### src/rtl/dual_bus_arbiter.sv
// Round-robin arbiter and bus mux that shares one memory port between two cores, with per-core lock and a contention counter.
// Optional: define ARB_TIMEOUT_EN to add a MAX_TENURE limit that preempts an unlocked holder.
module dual_bus_arbiter #(
    parameter int WIDTH   = 8,
    parameter int CNTBITS = 8
`ifdef ARB_TIMEOUT_EN
    ,
    parameter int MAX_TENURE = 16
`endif
) (
    input  logic               clk,
    input  logic               reset,
    input  logic [1:0]         request,
    input  logic [1:0]         lock,
    input  logic [WIDTH-1:0]   adr0,
    input  logic [WIDTH-1:0]   adr1,
    input  logic [WIDTH-1:0]   writedata0,
    input  logic [WIDTH-1:0]   writedata1,
    input  logic               memwrite0,
    input  logic               memwrite1,
    output logic [1:0]         grant,
    output logic [WIDTH-1:0]   adr,
    output logic [WIDTH-1:0]   writedata,
    output logic               memwrite,
    output logic               owner,
    output logic [CNTBITS-1:0] contention
);

    // state | meaning
    // IDLE  | bus free, grant=00
    // GNT0  | core 0 owns the bus
    // GNT1  | core 1 owns the bus
    typedef enum logic [1:0] {IDLE = 2'd0, GNT0 = 2'd1, GNT1 = 2'd2} state_t;

    state_t state_q, state_d;
    logic   preempt0, preempt1;

`ifdef ARB_TIMEOUT_EN
    localparam int TW = $clog2(MAX_TENURE + 1);
    logic [TW-1:0] tenure_q;

    // Release is forced on the cycle that completes MAX_TENURE contended cycles.
    assign preempt0 = (state_q == GNT0) && request[1] && !lock[0] &&
                      (tenure_q == TW'(MAX_TENURE - 1));
    assign preempt1 = (state_q == GNT1) && request[0] && !lock[1] &&
                      (tenure_q == TW'(MAX_TENURE - 1));

    always_ff @(posedge clk) begin
        if (reset || state_d != state_q) begin
            tenure_q <= '0;
        end else if ((state_q == GNT0 && request[1]) || (state_q == GNT1 && request[0])) begin
            tenure_q <= tenure_q + 1'b1;
        end
    end
`else
    assign preempt0 = 1'b0;
    assign preempt1 = 1'b0;
`endif

    always_comb begin
        state_d = state_q;
        case (state_q)
            IDLE: begin
                case (request)
                    2'b01:   state_d = GNT0;
                    2'b10:   state_d = GNT1;
                    2'b11:   state_d = owner ? GNT0 : GNT1;
                    default: state_d = IDLE;
                endcase
            end
            GNT0: begin
                if (preempt0)                   state_d = IDLE;
                else if (request[0] || lock[0]) state_d = GNT0;
                else if (request[1])            state_d = GNT1;
                else                            state_d = IDLE;
            end
            GNT1: begin
                if (preempt1)                   state_d = IDLE;
                else if (request[1] || lock[1]) state_d = GNT1;
                else if (request[0])            state_d = GNT0;
                else                            state_d = IDLE;
            end
            default: state_d = IDLE;
        endcase
    end

    always_ff @(posedge clk) begin
        if (reset) begin
            state_q    <= IDLE;
            owner      <= 1'b1;
            contention <= '0;
        end else begin
            state_q <= state_d;
            if (state_d == GNT0)      owner <= 1'b0;
            else if (state_d == GNT1) owner <= 1'b1;
            if (request == 2'b11 && contention != {CNTBITS{1'b1}})
                contention <= contention + 1'b1;
        end
    end

    always_comb begin
        grant     = 2'b00;
        adr       = '0;
        writedata = '0;
        memwrite  = 1'b0;
        case (state_q)
            GNT0: begin
                grant     = 2'b01;
                adr       = adr0;
                writedata = writedata0;
                memwrite  = memwrite0;
            end
            GNT1: begin
                grant     = 2'b10;
                adr       = adr1;
                writedata = writedata1;
                memwrite  = memwrite1;
            end
            default: ;
        endcase
    end

endmodule
### config.mk
export PLATFORM = asap7
export DESIGN_NAME = dual_bus_arbiter
export DESIGN_NICKNAME = d
export VERILOG_FILES = /design/src/rtl/dual_bus_arbiter.sv
export SDC_FILE = /design/constraint.sdc
export NUM_CORES = 1
export LEC_CHECK = 0
export BUFFER_PORTS_ARGS = -buffer_cell BUFx2_ASAP7_75t_R
export CAP_MARGIN = 20
export CORE_ASPECT_RATIO = 0.7
export CORE_MARGIN = 1
export CORE_UTILIZATION = 25
export CORNER = BC
export DETAILED_ROUTE_END_ITERATION = 8
export PLACE_DENSITY_LB_ADDON = 0.12
export SYNTH_ARGS = -nofsm -noshare
export SYNTH_HDL_FRONTEND = slang
export SYNTH_SLANG_ARGS = --single-unit
### constraint.sdc
# times in ps, capacitances in fF
create_clock -name clk -period 160 [get_ports clk]
set_input_delay 32 -clock clk [delete_from_list [all_inputs] [get_ports clk]]
set_output_delay 32 -clock clk [all_outputs]
set_load 0.5 [all_outputs]
==> results of run 1 <==
## through the flow
stage	hold slack (ps)	total power [mW]	std cells	setup slack [ps]	TNS [ps]
after global routing	16.5	0.304	209	-22.5	-367
after CTS	16.6	0.295	209	-17.4	-285
after global placement	49.8	0.211	201	5.07	0
after floorplan	45.7	0.161	90	6.56	0
after detailed placement	49.7	0.211	201	3.74	0
final	15.6	0.294	209	-18.0	-284
## per-layer routing
layer / share of wire (%) / vias to the layer above / global-route usage (%) / wire length [microns]
M7: 0 / - / 0 / 0
M6: 0 / 0 / 0 / 0
M5: 13 / 0 / 3.11 / 43
M4: 8.6 / 51 / 2.85 / 28
M3: 41 / 95 / 9.37 / 133
M2: 37 / 599 / 10.9 / 122
M1: - / 486 / - / -
## synth_stat cells
master and n:
AO22x1 17, INVx1 13, DFFHQNx1 11, NOR2x1 7
AND2x2 5, NAND2x1 5, AO21x1 4, OA21x2 4
OR4x1 4, BUFx2 3, OA211x2 3, OR3x1 3
AND3x1 2, OR2x2 2, AND3x2 1, AND4x1 1
AO221x1 1, AO32x1 1, AOI211x1 1, NOR3x1 1
XNOR2x1 1
## worst register-to-register path, stage delays in order, from the launching register on
cell and delay (ps):
DFFHQNx2 49, BUFx6f 20, BUFx3 16, OA211x2 27, AO221x1 25, OA21x2 18
## flip-flops by register name, indices dropped and copies added, names as in the netlist
| signal | cells |
|---|---|
| contention | 8 |
| state_q | 2 |
| owner | 1 |
## placed cells by master, fill, tap and decap left out, types with 5 or more instances in the layout
cell       n
BUFx2     57
AO22x1    12
NAND2x1    5
DFFHQNx1  10
BUFx3     21
AO22x2     5
INVx1     12
NOR2x1     7
## where the power goes
group | switching [mW] | internal (mW) | total (mW)
combinational | 0.0407 | 0.0709 | 0.112
sequential | 0.00566 | 0.110 | 0.115
clock | 0.0341 | 0.0331 | 0.0673
total | 0.0805 | 0.214 | 0.294
## final cells by class
class	count	area [sq um]
clock buffer	4	0.292
sequential	11	3.22
fill	244	23.8
timing repair buffer	75	5.85
inverter	13	0.598
multi-input combinational	66	7.39
tap	40	1.17
## logic make-up (layout without fill, tap and decap cells)
family	count (synthesis)	in the layout	share of synthesized area [%]
AO/OA/AOI/OAI	31	31	34.9
flip-flops	11	11	29.6
XOR/XNOR	1	1	1.62
buffers and inverters	16	92	7.28
AND/OR/NAND/NOR	31	34	26.5
## timing repair
item | 4_1_cts | 5_1_grt
setup buffers | 1 | 0
setup endpoints to repair | 19 | 19
pin swaps | 1 | 2
cloned | 3 | 0
resized for setup | 24 | 2
## worst min path at each step
| stage | endpoint | slack [ps] | start |
|---|---|---|---|
| detailed placement | contention[2]$_SDFFE_PP0P_ | 50 | reset |
| global route | contention[2]$_SDFFE_PP0P_ | 17 | reset |
| global placement | contention[2]$_SDFFE_PP0P_ | 50 | reset |
| finish | contention[2]$_SDFFE_PP0P_ | 16 | reset |
| CTS | contention[2]$_SDFFE_PP0P_ | 17 | reset |
| floorplan | contention[2]$_SDFFE_PP0P_ | 46 | reset |
==> results.ini, run 1 <==
[synth]
syn_nets=130
syn-cell-area_sq_um=10.8
yosys-top-cells-area=DFFHQNx1, AO22x1, NOR2x1, INVx1, AND2x2
synth_cells=90
synth.largest_area_cell=DFFHQNx1
synth_top_area_share_pct=29.6
yosysWarnings=1
synth.avg_cell_area_sq_um=0.120
ys_seq_area_share_pct=29.6
ys_ff_latch=11
ys_types=21

[cells_and_area]
area_growth_pct=71.2
drive_gt1_share_pct=61.5
diodes=0
fin_area_sq_um=18.5
final_core_util_pct=43.8
fin_nets=210

[cts]
postCtsHoldBufs=0
cts_root_buf=BUFx2
numCtsBuffers=3
clock_latency_ps=30
cts_tree=built
clk_pin_slew_ps=16
htree_levels=1
cts_buffer_depth=2
numClockSinks=11

[sta]
clock_skew_ps=2.06
hold_violations=0
period_share_pct=111
worst_slack_ps=-18.0
max_freq_mhz=5620
maxSlewViolCount=0
rsz0062_at_grt=true
relSlewSlack_pct=86.7
tightestPinTransition_ps=42.5
period_needed_ps=178
setup_violations=18

[detailed_routing]
wl_per_cell_microns=1.56
ant_nets=0
vias=1231
drcViolationCount=0
viasPerCell=5.89
first_pass_iters=2
drt_wl_total_microns=326
drt-initial-drc-count=16

[floorplan]
coreArea_sq_um=42.3
start_util_pct=25.6
dieHeight_microns=7.50
placement_rows=20
dieArea_sq_um=74.0
die_x_microns=9.86
io_pins=68

[global_route]
grt.total_usage_pct=5.29
grt_pass1_vias=1186
grt-ovfl-total=0
grt_pass1_wl_microns=502
grt_start_max_net_pins=11

[worst_setup_path]
cp.required_ps=128
crit_chain=BUFx6f -> NOR2x2 -> AO22x1 -> BUFx3
worst-path-buf-inv=2
critical_path_class=flip-flop to output pin
cpLargestDelayFamily=flip-flops
r2r_cells=5
crit_slowest_cell=DFFHQNx2
r2r_slack_ps=4
end_kind=output pin
r2r-start=state_q[0]$_SDFF_PP0_
regToRegEndpoint=owner$_SDFFE_PP1P_
critical_path_depth=4
cp.arrival_ps=146
cp-startpoint=state_q[0]$_SDFF_PP0_
cp_slowest_stage_delay_ps=49
critPathMaxFanout=9
critPathCapture=writedata[5]
cp-start-kind=flip-flop

[power_and_ir_drop]
peakVddDrop_v=0.00492
p_leak_nw=11.8
p_per_area_nw_per_um2=15900

[place]
gp_congestion=0.487
hpwlAfterDp_microns=270
dpl_cell_area_sq_um=17.3
port-buffer-count=67

[status]
violations=setup timing
status=finished, violations left

[min_path]
min_path_cells=2
hp-class=primary input to flip-flop

[job]
cap_viol_max_count=0

Note: power is estimated with default switching activity, not from simulation.
==> inputs of run 2 (changes only) <==
==> constraint.sdc (replaced) <==
# times in ps, capacitances in fF
create_clock -name clk -period 160 [get_ports clk]
set_input_delay 16 -clock clk [delete_from_list [all_inputs] [get_ports clk]]
set_output_delay 16 -clock clk [all_outputs]
set_load 0.5 [all_outputs]
==> run 2 against run 1 <==
Effect of this change:
- the flow still finishes with violations (setup timing)
- routed wire length up 5.8%
- sequential share of layout area shrank 0.71 points
- die area stayed put
- worst setup slack better by 15 ps
- utilization increased by 1.9 points
- critical endpoint is now memwrite
- fmax rose by 9.1%
==> results.ini, run 2 (same netlist as run 1, synthesis figures left out) <==
[cts]
clk_pin_slew_ps=15  ; about the same
numCtsBuffers=3  ; unchanged
cts_root_buf=BUFx2
postCtsHoldBufs=0  ; unchanged
cts_buffer_depth=2  ; unchanged
clock_latency_ps=30  ; about the same
cts_tree=built
htree_levels=1  ; unchanged
numClockSinks=11  ; unchanged

[floorplan]
start_util_pct=25.6  ; unchanged
dieHeight_microns=7.50  ; unchanged
io_pins=68  ; unchanged
placement_rows=20  ; unchanged
coreArea_sq_um=42.3  ; unchanged
dieArea_sq_um=74.0  ; unchanged
die_x_microns=9.86  ; unchanged

[global_route]
grt.total_usage_pct=5.43  ; +0.14 points
grt-ovfl-total=0  ; unchanged
grt_pass1_vias=1256  ; +5.9%
grt_start_max_net_pins=19  ; +8
grt_pass1_wl_microns=524  ; +4.4%

[power_and_ir_drop]
p_per_area_nw_per_um2=16200  ; +2.2%
switching_share_pct=27.9  ; +0.60 points
power.switching_uw=87.6  ; +8.9%
p_leak_nw=12.7  ; +7.7%
seq_power_share_pct=36.6  ; -2.6 points
pwr-share-comb_pct=41.5  ; +3.6 points
peakVddDrop_v=0.00389  ; -21%
clock_power_share_pct=21.9  ; -1.0 points
finalPower_uw=314  ; +6.6%
intPower_uw=226  ; +5.7%

[detailed_routing]
vias=1238  ; +0.57%
ant_nets=0  ; unchanged
first_pass_iters=2  ; unchanged
viasPerCell=5.81  ; -1.3%
drt-initial-drc-count=6  ; -10
drt_wl_total_microns=345  ; +5.8%
wl_per_cell_microns=1.62  ; +3.8%
drcViolationCount=0  ; unchanged

[sta]
tightestPinTransition_ps=40.7  ; -1.86 ps
rsz0062_at_grt=true
relSlewSlack_pct=87.3  ; +0.58 points
maxSlewViolCount=0  ; unchanged
setup_violations=17  ; -1
worst_hold_slack_ps=0.223  ; -15.4 ps
max_freq_mhz=6130  ; +9.1%
clock_skew_ps=1.52  ; -0.535 ps
period_needed_ps=163  ; -14.9 ps
period_share_pct=102  ; -9.3 points
hold_violations=0  ; unchanged
worst_slack_ps=-3.16  ; +14.9 ps

[worst_setup_path]
r2r_cells=5  ; unchanged
cp.arrival_ps=147  ; about the same
cp-start-kind=flip-flop
critical_path_class=flip-flop to output pin
critPathMaxFanout=7  ; -2
cp.required_ps=144  ; +16 ps
end_kind=output pin

[place]
hpwlAfterDp_microns=264  ; -2.4%
port-buffer-count=67  ; unchanged
gp_congestion=0.493  ; +1.1%

[status]
status=finished, violations left
violations=setup timing

[cells_and_area]
layout_common_cells=BUFx2, BUFx3, AO22x2, INVx1, DFFHQNx1
largest_register=contention
diodes=0  ; unchanged
fin_nets=214  ; +1.9%
area_growth_pct=78.4
largest_reg_flops=8  ; unchanged
final_common_cell=BUFx2
drive_gt1_share_pct=67.6  ; +6.1 points
final_core_util_pct=45.7  ; +1.9 points
biggestRegsByFlops=contention (8), state_q (2), owner (1)

[min_path]
min_path_cells=2  ; unchanged
hp-class=primary input to flip-flop

[job]
cap_viol_max_count=0  ; unchanged

run 2: changes by cell type in the layout (fill, tap and decap cells not counted), sizes merged:
cell	change
NOR2	+1
AND2	-1
BUF	+4
run 2: area by class of cell:
type                       count  area, sq um
clock buffer                   4        0.292
fill                         235         23.0
inverter                      13        0.583
multi-input combinational     66         7.57
sequential                    11         3.22
tap                           40         1.17
timing repair buffer          79         6.47
run 2: stage by stage:
| stage | area, sq um | setup slack (ps) | instances | setup TNS [ps] |
|---|---|---|---|---|
| floorplan | 10.8 | 6.56 | 90 | 0 |
| global placement | 17.3 | 6.57 | 201 | 0 |
| detailed placement | 17.3 | 5.18 | 201 | 0 |
| CTS | 18.5 | -5.68 | 208 | -88.4 |
| global route | 19.3 | -7.90 | 213 | -118 |
| finish | 19.3 | -3.16 | 213 | -45.4 |
run 2: timing repair:
| action | CTS | global route |
|---|---|---|
| pin swaps | 15 | 0 |
| endpoints found under the setup margin | 19 | 17 |
| setup buffers | 2 | 2 |
| hold endpoints to repair | 0 | 0 |
| cloned | 1 | 3 |
| resized for setup | 34 | 6 |
run 2: path summary, 6_finish.rpt:
kind	from	endpoint	slack (ps)
worst max-delay path	state_q[1]$_SDFF_PP0_	memwrite	-3
worst min-delay path	reset	contention[2]$_SDFFE_PP0P_	0.2
worst max register to register	state_q[0]$_SDFF_PP0_	owner$_SDFFE_PP1P_	7
worst min register to register	contention[7]$_SDFFE_PP0P_	contention[7]$_SDFFE_PP0P_	52
run 2: power by group through the flow:
stage | clock (mW) | combinational (mW) | sequential [mW]
2_1_floorplan | 0 | 0.0423 | 0.118
3_3_place_gp | 0 | 0.0939 | 0.118
3_5_place_dp | 0 | 0.0942 | 0.118
4_1_cts | 0.0704 | 0.117 | 0.115
5_1_grt | 0.0734 | 0.136 | 0.115
6_report | 0.0686 | 0.130 | 0.115
run 2: per-layer routing:
layer / routed length (microns) / vias up / share of wire (%) / track usage, %
M7: 0 / - / 0 / 0
M6: 0 / 0 / 0 / 0
M5: 46 / 0 / 13 / 3.92
M4: 27 / 53 / 7.8 / 2.58
M3: 143 / 89 / 41 / 10.2
M2: 127 / 603 / 37 / 10.2
M1: - / 493 / - / -
run 2: worst max-delay path, stage by stage (launching register included):
cell,delay [ps]
DFFHQNx1,44
INVx2,11
AND2x4,17
BUFx6f,14
AO22x2,18
BUFx3,12
==> inputs of run 3 (changes only) <==
CORE_UTILIZATION = 40   (was 25)
SKIP_LAST_GASP = 1   (was default)
==> run 3 against run 2 <==
Effect of this change:
- the run still ends with setup timing unresolved
- routed wire length is 1.7% higher
- fmax is 3.8% lower
- first-iteration DRC count is 33% lower
- worst setup slack worse by 6.4 ps
- register-to-register slack worse by 5 ps
- die area is 29% lower
- combinational power is 12% lower
- non-clock buffer count is 1 lower
- sequential share of layout area is 0.81 points higher
==> results.ini, run 3 (same netlist as run 1, synthesis figures left out) <==
[status]
status=finished, violations left
violations=setup timing

[detailed_routing]
first_pass_iters=2  ; unchanged
ant_nets=0  ; unchanged
viasPerCell=6.20  ; +6.7%
drt_wl_total_microns=351  ; +1.7%
wl_per_cell_microns=1.75  ; +7.8%
vias=1246  ; +0.65%
drcViolationCount=0  ; unchanged
drt-initial-drc-count=4  ; -2

[sta]
period_share_pct=106  ; +4.0 points
hold_violations=0  ; unchanged
max_freq_mhz=5900  ; -3.8%
period_needed_ps=170  ; +6.40 ps
setup_violations=18  ; +1
worst_slack_ps=-9.56  ; -6.40 ps
clock_skew_ps=1.47  ; -0.0505 ps
maxSlewViolCount=0  ; unchanged
rsz0062_at_grt=true
tightestPinTransition_ps=41.6  ; +0.998 ps
relSlewSlack_pct=87.0  ; -0.31 points

[power_and_ir_drop]
p_per_area_nw_per_um2=16300  ; +0.52%
switching_share_pct=27.9  ; about the same
intPower_uw=217  ; -4.1%
power.switching_uw=84.0  ; -4.1%
peakVddDrop_v=0.00322  ; -17%
p_leak_nw=11.8  ; -6.5%
clock_power_share_pct=23.2  ; +1.3 points
pwr-share-comb_pct=38.3  ; -3.2 points
seq_power_share_pct=38.5  ; +1.9 points

[floorplan]
io_pins=68  ; unchanged
coreArea_sq_um=24.9  ; -41%
start_util_pct=43.4  ; +18 points
placement_rows=15  ; -25%
dieArea_sq_um=52.2  ; -29%
die_x_microns=8.22  ; -17%
dieHeight_microns=6.35  ; -15%

[global_route]
use_m3_pct=14.7  ; +4.5 points
grt_pass1_wl_microns=521  ; -0.57%
globalRoutem2Util_pct=14.4  ; +4.2 points
busiest_layer=M3
grt_pass1_vias=1196  ; -4.8%
grt_start_max_net_pins=20  ; +1
use_m4_pct=4.73  ; +2.1 points
grt-ovfl-total=0  ; unchanged
grt.total_usage_pct=7.94  ; +2.5 points

[cells_and_area]
final_core_util_pct=73.9  ; +28 points
layout_common_cells=BUFx2, BUFx3, INVx1, AO22x1, DFFHQNx1
final_common_cell=BUFx2
drive_gt1_share_pct=62.6  ; -5.1 points
largest_reg_flops=8  ; unchanged
fin_nets=212  ; -0.93%
nFillCells=135  ; -43%
biggestRegsByFlops=contention (8), state_q (2), owner (1)
diodes=0  ; unchanged
largest_register=contention
area_growth_pct=70.2

[cts]
cts_root_buf=BUFx2
htree_levels=1  ; unchanged
cts_tree=built
numClockSinks=11  ; unchanged
numCtsBuffers=3  ; unchanged
cts_buffer_depth=2  ; unchanged
clock_latency_ps=30  ; about the same
clk_pin_slew_ps=16  ; about the same

[worst_setup_path]
cp.arrival_ps=154  ; +6 ps
r2r_slack_ps=2  ; -5 ps
end_kind=output pin
cp-start-kind=flip-flop
cp.required_ps=144  ; about the same
critPathMaxFanout=5  ; -2
critical_path_class=flip-flop to output pin

[place]
hpwlAfterDp_microns=271  ; +2.7%
place_ws_ps=3.41  ; -1.77 ps
port-buffer-count=67  ; unchanged
gp_congestion=0.515  ; +4.5%

[job]
cap_viol_max_count=0  ; unchanged

[min_path]
hp-class=primary input to flip-flop

-- run 3: path summary, 6_finish.rpt --
path | startpoint | to | cells past startpoint
setup / recovery | state_q[1]$_SDFF_PP0_ | writedata[1] | 5
hold / removal | reset | contention[2]$_SDFFE_PP0P_ | 3
setup reg to reg | state_q[0]$_SDFF_PP0_ | owner$_SDFFE_PP1P_ | 5
hold reg to reg | contention[7]$_SDFFE_PP0P_ | contention[7]$_SDFFE_PP0P_ | 2
-- run 3: timing repair --
action,4_1_cts,5_1_grt
endpoints found under the setup margin,19,18
cloned,1,1
pin swaps,0,8
hold buffers,1,0
resized for setup,8,17
setup buffers,6,0
hold endpoints to repair,1,0
-- run 3: cell type report --
cell class,instances,area [sq um],area share [%]
Multi-Input combinational cell,65,7.30,39.7
Sequential cell,11,3.22,17.5
Timing Repair Buffer,78,6.14,33.3
Clock buffer,4,0.292,1.58
Tap cell,30,0.875,4.75
Inverter,13,0.583,3.17
-- run 3: metal layers --
layer | wire length, microns | part of all wire [%]
M5 | 45 | 13
M6 | 0 | 0
M4 | 38 | 11
M2 | 120 | 34
M7 | 0 | 0
M3 | 146 | 42
-- run 3: worst max-delay path: stages, from the launching register on --
cell and delay (ps):
DFFHQNx1 43, INVx2 19, NOR2x2 13, BUFx6f 16
AO22x2 18, BUFx3 12
-- run 3: stage by stage --
step | area (sq um) | cells | hold WS [ps] | power (mW) | setup TNS, ps
5_1_grt | 18.4 | 201 | 11.2 | 0.308 | -198
6_report | 18.4 | 201 | 11.1 | 0.301 | -122
3_5_place_dp | 16.7 | 188 | 33.2 | 0.208 | 0
3_3_place_gp | 16.7 | 188 | 32.6 | 0.207 | 0
2_1_floorplan | 10.8 | 90 | 29.7 | 0.161 | 0
4_1_cts | 17.9 | 200 | 10.7 | 0.289 | -82.6
-- run 3: power by group through the flow --
stage	sequential [mW]	combinational, mW	clock (mW)
6_report	0.116	0.115	0.0698
5_1_grt	0.116	0.119	0.0728
4_1_cts	0.115	0.104	0.0698
3_5_place_dp	0.119	0.0895	0
3_3_place_gp	0.119	0.0885	0
2_1_floorplan	0.118	0.0423	0
